[src/rtl/serial_add_pkg.sv]
// Shared definitions for the serial-adder arbiter: sequencer state encoding,
// default sizing constants and an index-width helper.
package serial_add_pkg;

  localparam int DEF_WIDTH   = 8;
  localparam int DEF_NREQ    = 4;
  localparam int DEF_TIMEOUT = 20;

  typedef enum logic [1:0] {
    IDLE  = 2'd0,
    START = 2'd1,
    WAIT  = 2'd2,
    RESP  = 2'd3
  } arb_state_t;

  // Width of a requester index; never narrower than one bit.
  function automatic int idx_width(input int n);
    return (n <= 2) ? 1 : $clog2(n);
  endfunction

endpackage

[src/rtl/rr_arbiter.sv]
// Combinational round-robin selector: grants the first request strictly above
// the last-served index, wrapping to the lowest request when none is above it.
module rr_arbiter
  import serial_add_pkg::*;
#(
  parameter int NREQ = DEF_NREQ,
  parameter int IDXW = idx_width(NREQ)
) (
  input  logic [NREQ-1:0] req,
  input  logic [IDXW-1:0] last,
  output logic [NREQ-1:0] grant,
  output logic [IDXW-1:0] grant_idx,
  output logic            any
);

  logic [NREQ-1:0] above_mask;
  logic [NREQ-1:0] masked;
  logic [NREQ-1:0] pick_src;

  generate
    for (genvar gi = 0; gi < NREQ; gi++) begin : g_mask
      assign above_mask[gi] = (IDXW'(gi) > last);
    end
  endgenerate

  assign masked   = req & above_mask;
  assign pick_src = (|masked) ? masked : req;
  // Isolate the lowest set bit of the chosen request set.
  assign grant    = pick_src & (~pick_src + NREQ'(1));
  assign any      = |req;

  always_comb begin
    grant_idx = '0;
    for (int i = 0; i < NREQ; i++) begin
      if (grant[i]) grant_idx = grant_idx | IDXW'(i);
    end
  end

endmodule

[src/rtl/serial_add_arb.sv]
// Round-robin sequencer sharing one serial adder among NREQ requesters.
// Optional add_done watchdog enabled by defining SERIAL_ARB_TIMEOUT_EN.
module serial_add_arb
  import serial_add_pkg::*;
#(
  parameter int NREQ    = DEF_NREQ,
  parameter int WIDTH   = DEF_WIDTH,
  parameter int TIMEOUT = DEF_TIMEOUT
) (
  input  logic                  clk,
  input  logic                  rst,
  input  logic [NREQ-1:0]       req_valid,
  output logic [NREQ-1:0]       req_ready,
  input  logic [NREQ*WIDTH-1:0] req_a,
  input  logic [NREQ*WIDTH-1:0] req_b,
  output logic [NREQ-1:0]       rsp_valid,
  output logic [WIDTH-1:0]      rsp_sum,
  output logic                  rsp_cout,
  output logic                  rsp_err,
  output logic                  add_start,
  output logic [WIDTH-1:0]      add_a,
  output logic [WIDTH-1:0]      add_b,
  input  logic                  add_done,
  input  logic [WIDTH-1:0]      add_sum,
  input  logic                  add_cout
);

  localparam int IDXW = idx_width(NREQ);
  localparam logic [IDXW-1:0] LAST_RST = IDXW'(NREQ - 1);

  if (NREQ < 2 || NREQ > 8 || TIMEOUT < 1) begin : g_bad_cfg
    $error("serial_add_arb: NREQ must be 2..8 and TIMEOUT at least 1");
  end

  arb_state_t       state_reg, state_next;
  logic [IDXW-1:0]  last_reg, last_next;
  logic [IDXW-1:0]  gidx_reg, gidx_next;
  logic [WIDTH-1:0] a_reg, a_next;
  logic [WIDTH-1:0] b_reg, b_next;
  logic [WIDTH-1:0] sum_reg, sum_next;
  logic             cout_reg, cout_next;
  logic             timed_out;

  logic [WIDTH-1:0] op_a [NREQ];
  logic [WIDTH-1:0] op_b [NREQ];
  logic [NREQ-1:0]  rr_grant;
  logic [IDXW-1:0]  rr_idx;
  logic             rr_any;

  generate
    for (genvar gi = 0; gi < NREQ; gi++) begin : g_unpack
      assign op_a[gi]      = req_a[gi*WIDTH +: WIDTH];
      assign op_b[gi]      = req_b[gi*WIDTH +: WIDTH];
      assign rsp_valid[gi] = (state_reg == RESP) && (gidx_reg == IDXW'(gi));
    end
  endgenerate

  rr_arbiter #(
    .NREQ (NREQ),
    .IDXW (IDXW)
  ) u_rr (
    .req       (req_valid),
    .last      (last_reg),
    .grant     (rr_grant),
    .grant_idx (rr_idx),
    .any       (rr_any)
  );

`ifdef SERIAL_ARB_TIMEOUT_EN
  localparam int CNTW = $clog2(TIMEOUT + 1);

  logic [CNTW-1:0] cnt_reg, cnt_next;
  logic            err_reg, err_next;

  // Fires on the WAIT cycle whose increment would make the count reach TIMEOUT.
  assign timed_out = (state_reg == WAIT) && !add_done && (cnt_reg == CNTW'(TIMEOUT - 1));
  assign rsp_err   = err_reg;

  always_comb begin
    cnt_next = cnt_reg;
    err_next = err_reg;
    if (state_reg == START) begin
      cnt_next = '0;
    end else if (state_reg == WAIT) begin
      cnt_next = cnt_reg + CNTW'(1);
      if (add_done)       err_next = 1'b0;
      else if (timed_out) err_next = 1'b1;
    end
  end

  always_ff @(posedge clk or posedge rst) begin
    if (rst) begin
      cnt_reg <= '0;
      err_reg <= 1'b0;
    end else begin
      cnt_reg <= cnt_next;
      err_reg <= err_next;
    end
  end
`else
  assign timed_out = 1'b0;
  assign rsp_err   = 1'b0;
`endif

  always_comb begin
    state_next = state_reg;
    last_next  = last_reg;
    gidx_next  = gidx_reg;
    a_next     = a_reg;
    b_next     = b_reg;
    sum_next   = sum_reg;
    cout_next  = cout_reg;
    case (state_reg)
      IDLE: begin
        if (rr_any) begin
          gidx_next  = rr_idx;
          a_next     = op_a[rr_idx];
          b_next     = op_b[rr_idx];
          state_next = START;
        end
      end
      START: state_next = WAIT;
      WAIT: begin
        // A done pulse coinciding with the watchdog still yields a real result.
        if (add_done) begin
          sum_next   = add_sum;
          cout_next  = add_cout;
          state_next = RESP;
        end else if (timed_out) begin
          sum_next   = '0;
          cout_next  = 1'b0;
          state_next = RESP;
        end
      end
      RESP: begin
        last_next  = gidx_reg;
        state_next = IDLE;
      end
      default: state_next = IDLE;
    endcase
  end

  always_ff @(posedge clk or posedge rst) begin
    if (rst) begin
      state_reg <= IDLE;
      last_reg  <= LAST_RST;
      gidx_reg  <= '0;
      a_reg     <= '0;
      b_reg     <= '0;
      sum_reg   <= '0;
      cout_reg  <= 1'b0;
    end else begin
      state_reg <= state_next;
      last_reg  <= last_next;
      gidx_reg  <= gidx_next;
      a_reg     <= a_next;
      b_reg     <= b_next;
      sum_reg   <= sum_next;
      cout_reg  <= cout_next;
    end
  end

  assign req_ready = (state_reg == IDLE) ? rr_grant : '0;
  assign add_start = (state_reg == START);
  assign add_a     = a_reg;
  assign add_b     = b_reg;
  assign rsp_sum   = sum_reg;
  assign rsp_cout  = cout_reg;

endmodule

[config.mk]
export PLATFORM = asap7
export DESIGN_NAME = serial_add_arb
export DESIGN_NICKNAME = d
export VERILOG_FILES = /design/src/rtl/serial_add_pkg.sv /design/src/rtl/rr_arbiter.sv /design/src/rtl/serial_add_arb.sv
export SDC_FILE = /design/constraint.sdc
export NUM_CORES = 1
export LEC_CHECK = 0
export ABC_AREA = 1
export BUFFER_PORTS_ARGS = -buffer_cell BUFx3_ASAP7_75t_R
export CORE_UTILIZATION = 54
export CORNER = TC
export DETAILED_ROUTE_END_ITERATION = 10
export PLACE_DENSITY = 0.88
export SYNTH_ARGS = -nofsm -noshare
export SYNTH_HDL_FRONTEND = slang
export SYNTH_SLANG_ARGS = --single-unit
[constraint.sdc]
# times in ps, capacitances in fF
create_clock -name clk -period 670 [get_ports clk]
set_input_delay 33.5 -clock clk [delete_from_list [all_inputs] [get_ports clk]]
set_output_delay 33.5 -clock clk [all_outputs]
set_load 1 [all_outputs]
[asap7_excerpts/config.mk]
# From asap7/config.mk (excerpt)
# A value set with ?= is a default, which the design's own settings replace.
export DONT_USE_CELLS          = *x1p*_ASAP7* *xp*_ASAP7*
export DONT_USE_CELLS          += SDF* ICG*
export IO_PLACER_H             ?= M4
export IO_PLACER_V             ?= M5
export PLACE_DENSITY ?= 0.60
export MIN_ROUTING_LAYER       ?= M2
export MIN_CLK_ROUTING_LAYER   ?= M4
export MAX_ROUTING_LAYER       ?= M7
[asap7_excerpts/tech.lef]
# From asap7/lef/asap7_tech_1x_201209.lef (excerpt)
LAYER M1
  TYPE ROUTING ;
  DIRECTION VERTICAL ;
  PITCH 0.036 ;
  WIDTH 0.018 ;
END M1
LAYER M2
  TYPE ROUTING ;
  DIRECTION HORIZONTAL ;
  WIDTH 0.018 ;
  PITCH 0.045 0.036 ;
END M2
LAYER M3
  TYPE ROUTING ;
  DIRECTION VERTICAL ;
  PITCH 0.036 ;
  WIDTH 0.018 ;
END M3
LAYER M4
  TYPE ROUTING ;
  DIRECTION HORIZONTAL ;
  PITCH 0.048 ;
  WIDTH 0.024 ;
END M4
LAYER M5
  TYPE ROUTING ;
  DIRECTION VERTICAL ;
  PITCH 0.048 ;
  WIDTH 0.024 ;
END M5
LAYER M6
  TYPE ROUTING ;
  DIRECTION HORIZONTAL ;
  PITCH 0.064 ;
  WIDTH 0.032 ;
END M6
LAYER M7
  TYPE ROUTING ;
  DIRECTION VERTICAL ;
  PITCH 0.064 ;
  WIDTH 0.032 ;
  TYPE ROUTING ;
  DIRECTION VERTICAL ;
END M7
# From asap7/lef/asap7sc7p5t_28_R_1x_220121a.lef (excerpt)
SITE asap7sc7p5t
  CLASS CORE ;
  SIZE 0.054 BY 0.270 ;
END asap7sc7p5t
[asap7_excerpts/setRC.tcl]
# From asap7/setRC.tcl (excerpt)
# Resistance in kohm and capacitance in fF, per um of wire. Final timing uses extracted values instead.
set_layer_rc -layer M2 -resistance 4.62311E-02 -capacitance 1.84542E-01
set_layer_rc -layer M3 -resistance 3.63251E-02 -capacitance 1.53955E-01
set_layer_rc -layer M4 -resistance 2.03083E-02 -capacitance 1.89434E-01
set_layer_rc -layer M5 -resistance 1.93005E-02 -capacitance 1.71593E-01
set_layer_rc -layer M6 -resistance 1.18619E-02 -capacitance 1.76146E-01
set_layer_rc -layer M7 -resistance 1.25311E-02 -capacitance 1.47030E-01
set_wire_rc -signal -resistance 3.23151E-02 -capacitance 1.73323E-01
set_wire_rc -clock -resistance 5.13971E-02 -capacitance 1.44549E-01
[asap7_excerpts/cells.lib]
/* Parts of the Liberty data used for synthesis and timing (excerpt, values as in the source). It
   holds, for a selection of cell families, the type with the most total area after synthesis (run
   1). Some cells of the worst setup path after layout (run 1) are included. Some of that path's
   arcs have their delay table, in full. The other tables are samples, cut to their first index
   points. Units and nominal conditions, the same in each file, are given once. Everything else is
   left out. */
/* asap7/lib/NLDM/asap7sc7p5t_OA_RVT_TT_nldm_211120.lib.gz */
library (asap7sc7p5t_OA_RVT_TT_nldm_211120) {
  delay_model : table_lookup;
  capacitive_load_unit (1,ff);
  leakage_power_unit : "1pW";
  time_unit : "1ps";
  voltage_unit : "1V";
  nom_temperature : 25;
  nom_voltage : 0.7;
  operating_conditions (PVT_0P7V_25C) {
    process : 1;
    temperature : 25;
    voltage : 0.7;
  }
  cell (OAI21x1_ASAP7_75t_R) {
    area : 0.11664;
    leakage_power () {
      value : 140.085;
    }
    pin (Y) {
      direction : output;
      function : "(!A1 * !A2) + (!B)";
    }
    pin (A1) {
      direction : input;
      capacitance : 1.1124;
      rise_capacitance : 1.1124;
      fall_capacitance : 1.09705;
    }
    pin (A2) {
      direction : input;
      capacitance : 0.952497;
      rise_capacitance : 0.952497;
      fall_capacitance : 0.952422;
    }
    pin (B) {
      direction : input;
      capacitance : 1.25069;
      rise_capacitance : 1.24855;
      fall_capacitance : 1.25069;
    }
  }
}
/* asap7/lib/NLDM/asap7sc7p5t_SEQ_RVT_TT_nldm_220123.lib */
library (asap7sc7p5t_SEQ_RVT_TT_nldm_220123) {
  power_lut_template (passive_power_template_7x1) {
    variable_1 : input_transition_time;
  }
  cell (DFFASRHQNx1_ASAP7_75t_R) {
    area : 0.37908;
    leakage_power () {
      value : 288.555;
    }
    pin (QN) {
      direction : output;
      function : "IQN";
    }
    pin (CLK) {
      direction : input;
      capacitance : 0.462899;
      rise_capacitance : 0.462899;
      fall_capacitance : 0.461096;
      internal_power () {
        when : "(!D * !RESETN * !SETN * !QN)";
        rise_power (passive_power_template_7x1) {
          index_1 ("5, 10");
          values ( \
            "0.267014, 0.264108" \
          );
        }
      }
    }
    pin (D) {
      direction : input;
      capacitance : 0.561679;
      rise_capacitance : 0.561679;
      fall_capacitance : 0.558755;
    }
    pin (RESETN) {
      direction : input;
      capacitance : 0.73979;
      rise_capacitance : 0.73979;
      fall_capacitance : 0.737324;
    }
    pin (SETN) {
      direction : input;
      capacitance : 1.07945;
      rise_capacitance : 1.07724;
      fall_capacitance : 1.07945;
    }
    ff (IQN,IQNN) {
      clear : "!SETN";
      clocked_on : "CLK";
      next_state : "!D";
      preset : "!RESETN";
    }
  }
}
/* asap7/lib/NLDM/asap7sc7p5t_SIMPLE_RVT_TT_nldm_211120.lib.gz */
library (asap7sc7p5t_SIMPLE_RVT_TT_nldm_211120) {
  lu_table_template (delay_template_7x7_x1) {
    variable_1 : input_net_transition;
    variable_2 : total_output_net_capacitance;
  }
  cell (NAND2x1_ASAP7_75t_R) {
    area : 0.08748;
    leakage_power () {
      value : 91.2355;
    }
    pin (Y) {
      direction : output;
      function : "(!A) + (!B)";
    }
    pin (A) {
      direction : input;
      capacitance : 0.990183;
      rise_capacitance : 0.990183;
      fall_capacitance : 0.953971;
    }
    pin (B) {
      direction : input;
      capacitance : 0.990331;
      rise_capacitance : 0.988843;
      fall_capacitance : 0.990331;
    }
  }
  cell (NAND2x2_ASAP7_75t_R) {
    area : 0.1458;
    pin (Y) {
      direction : output;
      function : "(!A) + (!B)";
      timing () {
        related_pin : "B";
        timing_sense : negative_unate;
        timing_type : combinational;
        cell_rise (delay_template_7x7_x1) {
          index_1 ("5, 10, 20, 40, 80, 160, 320");
          index_2 ("1.44, 2.88, 5.76, 11.52, 23.04, 46.08, 92.16");
          values ( \
            "8.55846, 11.6375, 17.5814, 29.141, 52.0179, 97.6616, 188.907", \
            "10.295, 13.3457, 19.2224, 30.8196, 53.7091, 99.3381, 190.594", \
            "13.4508, 16.9193, 22.8014, 34.3481, 57.3793, 103.087, 194.19", \
            "17.9853, 22.6464, 30.0821, 42.0118, 64.8345, 110.384, 201.503", \
            "24.4276, 30.8978, 40.9095, 56.0028, 79.8764, 125.16, 216.191", \
            "33.6499, 42.5444, 56.2274, 77.4247, 108.551, 155.981, 247.081", \
            "47.8284, 59.1631, 78.1231, 107.036, 149.713, 212.42, 307.624" \
          );
        }
      }
    }
    pin (A) {
      direction : input;
      capacitance : 1.92205;
      rise_capacitance : 1.92205;
      fall_capacitance : 1.84754;
    }
    pin (B) {
      direction : input;
      capacitance : 2.03952;
      rise_capacitance : 2.03814;
      fall_capacitance : 2.03952;
    }
  }
  cell (NOR3x2_ASAP7_75t_R) {
    area : 0.2916;
    pin (Y) {
      direction : output;
      function : "(!A * !B * !C)";
      timing () {
        related_pin : "C";
        timing_sense : negative_unate;
        timing_type : combinational;
        cell_fall (delay_template_7x7_x1) {
          index_1 ("5, 10, 20, 40, 80, 160, 320");
          index_2 ("1.44, 2.88, 5.76, 11.52, 23.04, 46.08, 92.16");
          values ( \
            "11.8622, 14.4889, 19.503, 29.214, 48.2655, 86.0604, 161.426", \
            "13.5551, 16.1817, 21.2708, 30.9229, 50.0331, 87.8399, 163.222", \
            "17.0159, 19.664, 24.6002, 34.3938, 53.3302, 91.0878, 166.477", \
            "22.9472, 26.1585, 31.8341, 41.7096, 60.5211, 98.3551, 173.866", \
            "31.1805, 35.5253, 42.9806, 55.1298, 74.9443, 112.677, 187.523", \
            "43.0006, 48.7849, 58.4451, 75.1206, 100.757, 142.079, 216.739", \
            "60.0577, 67.5496, 80.8447, 103.106, 137.938, 192.036, 275.657" \
          );
        }
      }
    }
    pin (A) {
      direction : input;
      capacitance : 2.66285;
      rise_capacitance : 2.66285;
      fall_capacitance : 2.65501;
    }
    pin (B) {
      direction : input;
      capacitance : 2.60414;
      rise_capacitance : 2.50222;
      fall_capacitance : 2.60414;
    }
    pin (C) {
      direction : input;
      capacitance : 2.40228;
      rise_capacitance : 2.28919;
      fall_capacitance : 2.40228;
    }
  }
}
# == After elaboration in Yosys (flattened, before gate mapping) ==
# Index checks and enable logic that the tools add are counted.
# word_totals
register_bits,31
in_bits,80
output_inout_bits,35
wordCells,51
# op_classes
n_addsub,1
magnitude_cmp,4
eq_ne,8
n_mux,16
bitwise_logic,4
n_reduce_logical,11
# ops
operator,n
$mux W8,5
$bmux W8 S2,2
$and A4 B4 Y4,2
$eq A2 B2 Y1 const B,4
$mux W2,4
$mux W4,2
$pmux W2 S4,1
$reduce_or A4 Y1,2
$reduce_and A2 Y1,3
$add A4 B1 Y4 const B,1
$eq A2 B1 Y1 const B,2
$gt A2 B2 Y1 const A,2
$logic_and A1 B1 Y1,4
$logic_not A2 Y1,2
$ne A2 B2 Y1 const B,2
$not A4 Y4,1
$ge A3 B3 Y1 const B,1
$not A2 Y3,1
$gt A1 B2 Y1 const A,1
$mux W1,2

# == Longest topological paths before layout ==
# Gate-level depths: netlist (run 1).
# depth
depth_word,14
depth_mapped,10
ltp_nobuf,9

# == Cells and area by module ==
# From an unflattened synthesis (run 1), not the netlist that was laid out.
# hier_totals
hier_cells,274
area_unflattened_um2,34.511
# by_module_without_submodules
mod,n_inst,cells_per_inst,area_each_um2,seq_area_each_um2
serial_add_arb,1,252,32.324,11.751
rr_arbiter,1,22,2.187,0.000

# == Worst setup path before layout (run 1) ==
# No wires, ideal clock.
# synth_timing
kind,reg2reg
from,register last_reg[1]
to,"register b_reg[3], in the netlist add_b[3]"
setup_ps,22.2
arrival_time_ps,321.6
t_required_ps,647.8
slack_ps,326.2
path_stages_with_launch,11
path_buffers,1
period_less_slack_ps,343.8
cell_sequence,DFFASRHQNx1 NAND2x2 OAI21x1 AOI21x1 INVx4 AOI21x1 BUFx6f NAND2x1 AOI21x1 NAND2x1 NAND2x2
# synth_between
elab_chain_len,14
word_cells_on_any_way,16
cone_classes,add/sub (1); order compare (3); mux (7); bitwise (4); reduce/logical (1)
# synth_rtl
element,line_no,text
start: declaration,serial_add_arb.sv:36,"logic [IDXW-1:0] last_reg, last_next;"
start signal: assignment,serial_add_arb.sv:154,last_reg <= last_next;
$gt A1 B2 Y1 / $gt A2 B2 Y1 (equally long branches),rr_arbiter.sv:22,assign above_mask[gi] = (IDXW'(gi) > last);
$and A4 B4 Y4 (*),rr_arbiter.sv:26,assign masked = req & above_mask;
$reduce_or A4 Y1,rr_arbiter.sv:27,assign pick_src = (|masked) ? masked : req;
$mux W4 (*),rr_arbiter.sv:27,
$not A4 Y4,rr_arbiter.sv:29,assign grant = pick_src & (~pick_src + NREQ'(1));
$add A4 B1 Y4,rr_arbiter.sv:29,
$and A4 B4 Y4 (*),rr_arbiter.sv:29,
$mux W1,rr_arbiter.sv:35,if (grant[i]) grant_idx = grant_idx | IDXW'(i);
$mux W2,rr_arbiter.sv:35,
$mux W2 (*),rr_arbiter.sv:35,
$not A2 Y3 (implied by the code) (*),serial_add_arb.sv:118,b_next = op_b[rr_idx];
$bmux W8 S2 (*),serial_add_arb.sv:118,
$mux W8 (implied by the code) (*) (2 in a row),serial_add_arb.sv:118,
end signal: assignment,serial_add_arb.sv:157,b_reg <= b_next;
end: declaration,serial_add_arb.sv:39,"logic [WIDTH-1:0] b_reg, b_next;"
# Every way passes the cells marked *; elsewhere a longest branch is shown, timed or not. The select of a mux whose other input is x is not followed.
# A chain may end at the register's enable or synchronous reset.

# == Worst setup path after layout (run 1) ==
# Same ends and word-level chain as after synthesis.

# == Use of the excerpt's cells after synthesis (run 1) ==
# synth_cell_usage
cell_type,n,area_um2
DFFASRHQNx1,31,11.751
NAND2x1,44,3.849
OAI21x1,24,2.799
NAND2x2,2,0.292
NOR3x2,1,0.292
other types (18),188,15.834
total,290,34.817

# == Slew, load and delay along the final worst setup path (run 1) ==
# Loads are pin plus wire capacitance. Wire resistance can move a delay away from a plain table lookup.
# layout_path_start
kind,reg2reg
launch_clock_arrival_ps,49.6
# layout_path_arcs
cell_type,arc,edges,input_wire_delay_ps,input_slew_ps,load_cap_fF,cell_delay_ps,t_out_ps
DFFASRHQNx1,CLK->QN,rise->rise,0.0,28.9,5.85,86.7,136.3
NAND2x1,B->Y,rise->fall,0.6,65.6,2.31,24.4,161.3
NOR2x1,B->Y,fall->rise,0.1,30.1,3.64,27.7,189.1
NOR3x2,C->Y,rise->fall,0.4,39.6,10.31,38.9,228.4
AOI211x1,B->Y,fall->rise,0.9,50.6,15.24,107.2,336.5
AND2x2,B->Y,rise->rise,2.6,212.4,13.44,73.1,412.2
AOI21x1,A1->Y,rise->fall,2.1,69.7,2.20,27.4,441.7
NAND2x2,B->Y,fall->rise,0.2,31.7,0.61,13.7,455.6
# layout_path_end
arrival_time_ps,455.7
t_required_ps,702.5
slack_ps,246.9

==> results of run 1 <==
==> metrics by stage <==
step	area (um2)	setup WS, ps
floorplan	36.13	326.2
global placement	46.69	258.1
detailed placement	46.69	250.7
CTS	48.16	247.5
global route	48.16	228.0
finish	48.16	246.9
==> routing by layer <==
layer | share of wire, % | wire length (um) | vias to the layer above
M1 | - | - | 1155
M2 | 30 | 222 | 1437
M3 | 48 | 351 | 201
M4 | 14 | 104 | 64
M5 | 7.1 | 52 | 0
M6 | 0 | 0 | 0
M7 | 0 | 0 | -
==> kinds of logic (layout without fill, tap and decap cells) <==
kind of cell / count (synthesis) / in the layout / synth area share (%)
buffers and inverters: 68 / 187 / 10.34
flip-flops: 31 / 31 / 33.75
AO/OA/AOI/OAI: 59 / 59 / 18.76
other: 2 / 32 / 0.2513
AND/OR/NAND/NOR: 130 / 130 / 36.89
==> area by class of cell <==
| type | instances | area, um2 |
|---|---|---|
| inverters | 56 | 2.493 |
| well taps | 58 | 1.691 |
| clock buffers | 7 | 0.7436 |
| repair buffers | 123 | 10.63 |
| clock inverters | 1 | 0.07290 |
| multi-input cells | 189 | 19.38 |
| flip-flops and latches | 31 | 11.75 |
| fillers | 345 | 14.42 |
| tie cells | 32 | 1.400 |
==> how the worst max path moves through the flow <==
stage	endpoint	slack (ps)	cells after the start
after global routing	add_b[3]	228	7
after detailed placement	add_b[3]	251	7
after global placement	add_b[3]	258	7
final	add_b[3]	247	7
after floorplan	add_b[3]	326	10
after CTS	add_b[3]	247	7
==> power by group <==
group	switching [uW]	internal, uW	total [uW]
combinational	129	109	238
clock	18.7	19.4	38.1
sequential	16.8	94.3	111
==> cells in the final DEF (no fill, tap or decap), types with 16 or more instances in the layout <==
master       instances
AND3x1              16
AOI21x1             20
BUFx3              114
DFFASRHQNx1         31
INVx1               55
NAND2x1             44
NOR2x1              19
OAI21x1             24
OR2x2               18
TIEHIx1             31
==> tightest hold or removal path: cells and delay by family <==
kind	cells	cell delay (ps)
AOI/OAI and AO/OA	2	21
and+or+nand+nor	1	7
buffers and inverters	2	22
==> results.tsv, run 1 <==
metric	value	unit
drt-initial-drc-count	41	
yosys_register_bits	31	
setup_viol	0	
relSlewSlack	16.11	%
worst_setup_path_end_kind	flop	
final_cells	497	
synth_commonest_cells	INVx1, NAND2x1, DFFASRHQNx1	
busiest_layer	M3	
synth_top_flop_cell	DFFASRHQNx1	
crit_fanout	15	
m3_usage	18.86	%
seq_area_frac_synth	33.75	%
wl_per_cell	1.473	um
antenna_cells	0	
async_flop_share	100.0	%
cts_tree	built	
row_count	29	
ant_nets	0	
ys_types	23	
ff2ff_path_depth	7	
cts-root-buf	BUFx2	
die_x	10.03	um
slew_violations	0	
outcome	complete, no violations	
cts_max_level	2	
finalHoldViolCount	0	
clock.fmax	2363	MHz
syn_area	34.82	um2
die_area	100.6	um2
rsz0062_at_grt	false	
drive_above_1_share	38.27	%
yosysTopAreaCell	DFFASRHQNx1	
cts_resized	0	
die_h	10.03	um
min_from	req_b[23]	
rrSetupSlack	247	ps
fin_hold_ws	12.82	ps
cp_top_family	simple AND/OR/NAND/NOR gates	
finalSetupTns	0	ps
post-cts-setup-buffer-count	0	
p_leak	0.03513	uW
drc	0	
critPathArrivalTime	456	ps
period_needed	423.1	ps
cp.required	703	ps
avgSynthCellArea	0.1201	um2
critical_path.startpoint	last_reg[1]	
viasPerCell	5.748	
grt_pass1_vias	2928	
yosys-top-cells-area	DFFASRHQNx1, NAND2x1, OAI21x1	
area_growth	38.32	%
final_core_util	76.96	%
r2r-start	last_reg[1]	
start_kind	flop	
use_m4	5.755	%
power_density	8034	mW/mm2
worstPathCellList	NAND2x1 > NOR2x1 > NOR3x2 > AOI211x1 > AND2x2 > AOI21x1 > NAND2x2	
wl	732	um
cts_buffer_depth	2	
start_util	55.64	%
dr_total_vias	2857	
coreArea	62.58	um2
critPathBufInv	0	
use_m2	17.19	%
fin_crit_sh	63.15	%
netlist_instances	290	
numCtsBuffers	5	
slowest_delay	107	ps
power	386.9	uW
grt-ovfl-total	0	
yosys_warnings	1	
dpl.hpwl	601.6	um
clock-sinks	31	
tightest_slew	268.4	ps
dp_cells	480	
grt_pass1_wl	1214	um
r2r_end	add_b[3]	
cap_viol_max_count	0	
insertion_delay	50	ps
grt.total_usage	9.329	%
ctsHoldBuffers	9	
fin_skew	3.715	ps
min_to	add_b[7]	
holdPathStages	5	
min_path_type	in -> reg	
drt_pass1_iterations	3	
nNetsFinal	518	
cts.clk_slew.worst_paths	31	ps
worst-setup-path-type	reg -> reg	
io-pin-count	115	
portBuffers	113	
cpMaxStageDelayCell	AOI211x1	
synth.most_common_cell	INVx1	
gp_congestion	0.5286	
synth_top_area_share	33.75	%
grt_max_degree	38	
ir_drop	2.231	mV
(Power assumes the default switching activity.)
==> inputs of run 2 (changes only) <==
Settings changed: CORE_UTILIZATION 54 to 50, PLACE_DENSITY 0.88 to 0.83.
Clock period 670 ps to 440 ps, I/O delays scaled along.
==> results.tsv, run 2 (synthesized netlist as in run 1, its figures left out) <==
metric	value	unit
p_int	343.2	uW
drc	0	
clkPwrFrac	9.9	%
portBuffers	113	
tightest_slew	267.7	ps
wl_per_cell	1.510	um
row_count	30	
min_path_type	in -> reg	
p_sw_share	42.60	%
drt-initial-drc-count	38	
die_area	107.0	um2
start_util	51.69	%
power_density	12030	mW/mm2
ff2ff_path_depth	9	
dpl.hpwl	625.2	um
min_from	req_a[31]	
layout_commonest_cell	BUFx3	
clock-sinks	31	
grt.total_usage	9.115	%
drt_pass1_iterations	4	
cap_viol_max_count	0	
grt-ovfl-total	0	
slew_violations	0	
dp_cells	486	
cts_max_level	2	
placed_area	47.15	um2
cts-root-buf	BUFx2	
numCtsBuffers	5	
cp.required	476	ps
r2r-start	last_reg[1]	
area_growth	42.80	%
power	598.0	uW
cts_buffer_depth	2	
dr_total_vias	2948	
ant_nets	0	
wl	782	um
io-pin-count	115	
switching_power	254.8	uW
coreArea	67.36	um2
clock.fmax	2626	MHz
die_h	10.34	um
rsz0062_at_grt	false	
finalSetupTns	0	ps
p_leak	0.03673	uW
worst-setup-path-type	reg -> reg	
nNetsFinal	537	
holdPathStages	5	
antenna_cells	0	
pwr-share-seq	28.2	%
postLayoutCellArea	49.72	um2
post-cts-setup-buffer-count	0	
final_cells	518	
combPwrFrac	61.8	%
gp_congestion	0.5330	
outcome	complete, no violations	
grt_max_degree	34	
insertion_delay	51	ps
drive_above_1_share	40.83	%
critical_path.startpoint	last_reg[1]	
viasPerCell	5.691	
fin_skew	4.136	ps
cts_tree	built	
fin_crit_sh	86.53	%
critPathArrivalTime	417	ps
fin_hold_ws	1.368	ps
period_needed	380.8	ps
start_kind	flop	
grt_pass1_wl	1276	um
die_x	10.34	um
setup_viol	0	
worst_setup_path_end_kind	flop	
ir_drop	3.069	mV
final_cell_mix	BUFx3, INVx1, NAND2x1, DFFASRHQNx1, TIEHIx1	
cts.clk_slew.worst_paths	35	ps
relSlewSlack	16.34	%
finalHoldViolCount	0	
crit_fanout	33	
fillCellCount	374	
grt_pass1_vias	2917	
==> run 2: layout make-up <==
| cell class | instances | area, um2 | share of cell area [%] |
|---|---|---|---|
| well taps | 60 | 1.750 | 3.519 |
| clock buffers | 7 | 0.7436 | 1.496 |
| tie cells | 32 | 1.400 | 2.815 |
| flip-flops and latches | 31 | 11.75 | 23.64 |
| clock inverters | 1 | 0.07290 | 0.1466 |
| inverters | 56 | 2.493 | 5.015 |
| multi-input cells | 189 | 19.38 | 38.97 |
| repair buffers | 142 | 12.13 | 24.40 |
==> run 2: timing repair <==
| item | in CTS | in global routing |
|---|---|---|
| endpoints found under the hold margin | 15 | 8 |
| resized for setup | 0 | 0 |
| hold buffers | 16 | 8 |
==> run 2: worst max-delay path: stages (launching register included) <==
cell	delay (ps)
DFFASRHQNx1	89
NAND2x2	25
OAI21x1	26
AOI21x1	44
INVx4	25
AOI21x1	36
BUFx6f	43
OR2x2	34
NAND3x1	12
NAND2x1	16
==> run 2: worst paths after layout <==
| kind | end | slack (ps) |
|---|---|---|
| worst min-delay path | add_a[7] | 1 |
| max in group asynchronous | last_reg[1] | 305 |
| worst min register to register | gidx_reg[0] | 66 |
| worst max register to register | add_a[4] | 59 |
| worst max-delay path | add_a[4] | 59 |
| min in group asynchronous | add_a[7] | 32 |
==> run 2: power by group through the flow <==
stage / Combinational, uW / Clock, uW / Sequential, uW
final: 370 / 59.5 / 169
after global routing: 389 / 62.9 / 172
after CTS: 371 / 60.1 / 169
after detailed placement: 368 / 0 / 172
after global placement: 362 / 0 / 171
after floorplan: 273 / 0 / 169
==> run 2: metrics by stage <==
step                util, %  setup WS (ps)
floorplan                 -          96.16
global placement      70.00          75.28
detailed placement    70.00          60.07
CTS                   72.94          62.51
global route          73.81          46.57
finish                73.81          59.25
==> run 2: routing by layer <==
| layer | part of all wire [%] | vias to the layer above | wire [um] | GRT usage [%] |
|---|---|---|---|---|
| M5 | 7.8 | 0 | 61 | 4.255 |
| M3 | 49 | 207 | 383 | 18.45 |
| M1 | - | 1193 | - | - |
| M4 | 11 | 70 | 85 | 4.686 |
| M2 | 32 | 1478 | 252 | 17.36 |
| M6 | 0 | 0 | 0 | 0 |
| M7 | 0 | - | 0 | 0 |
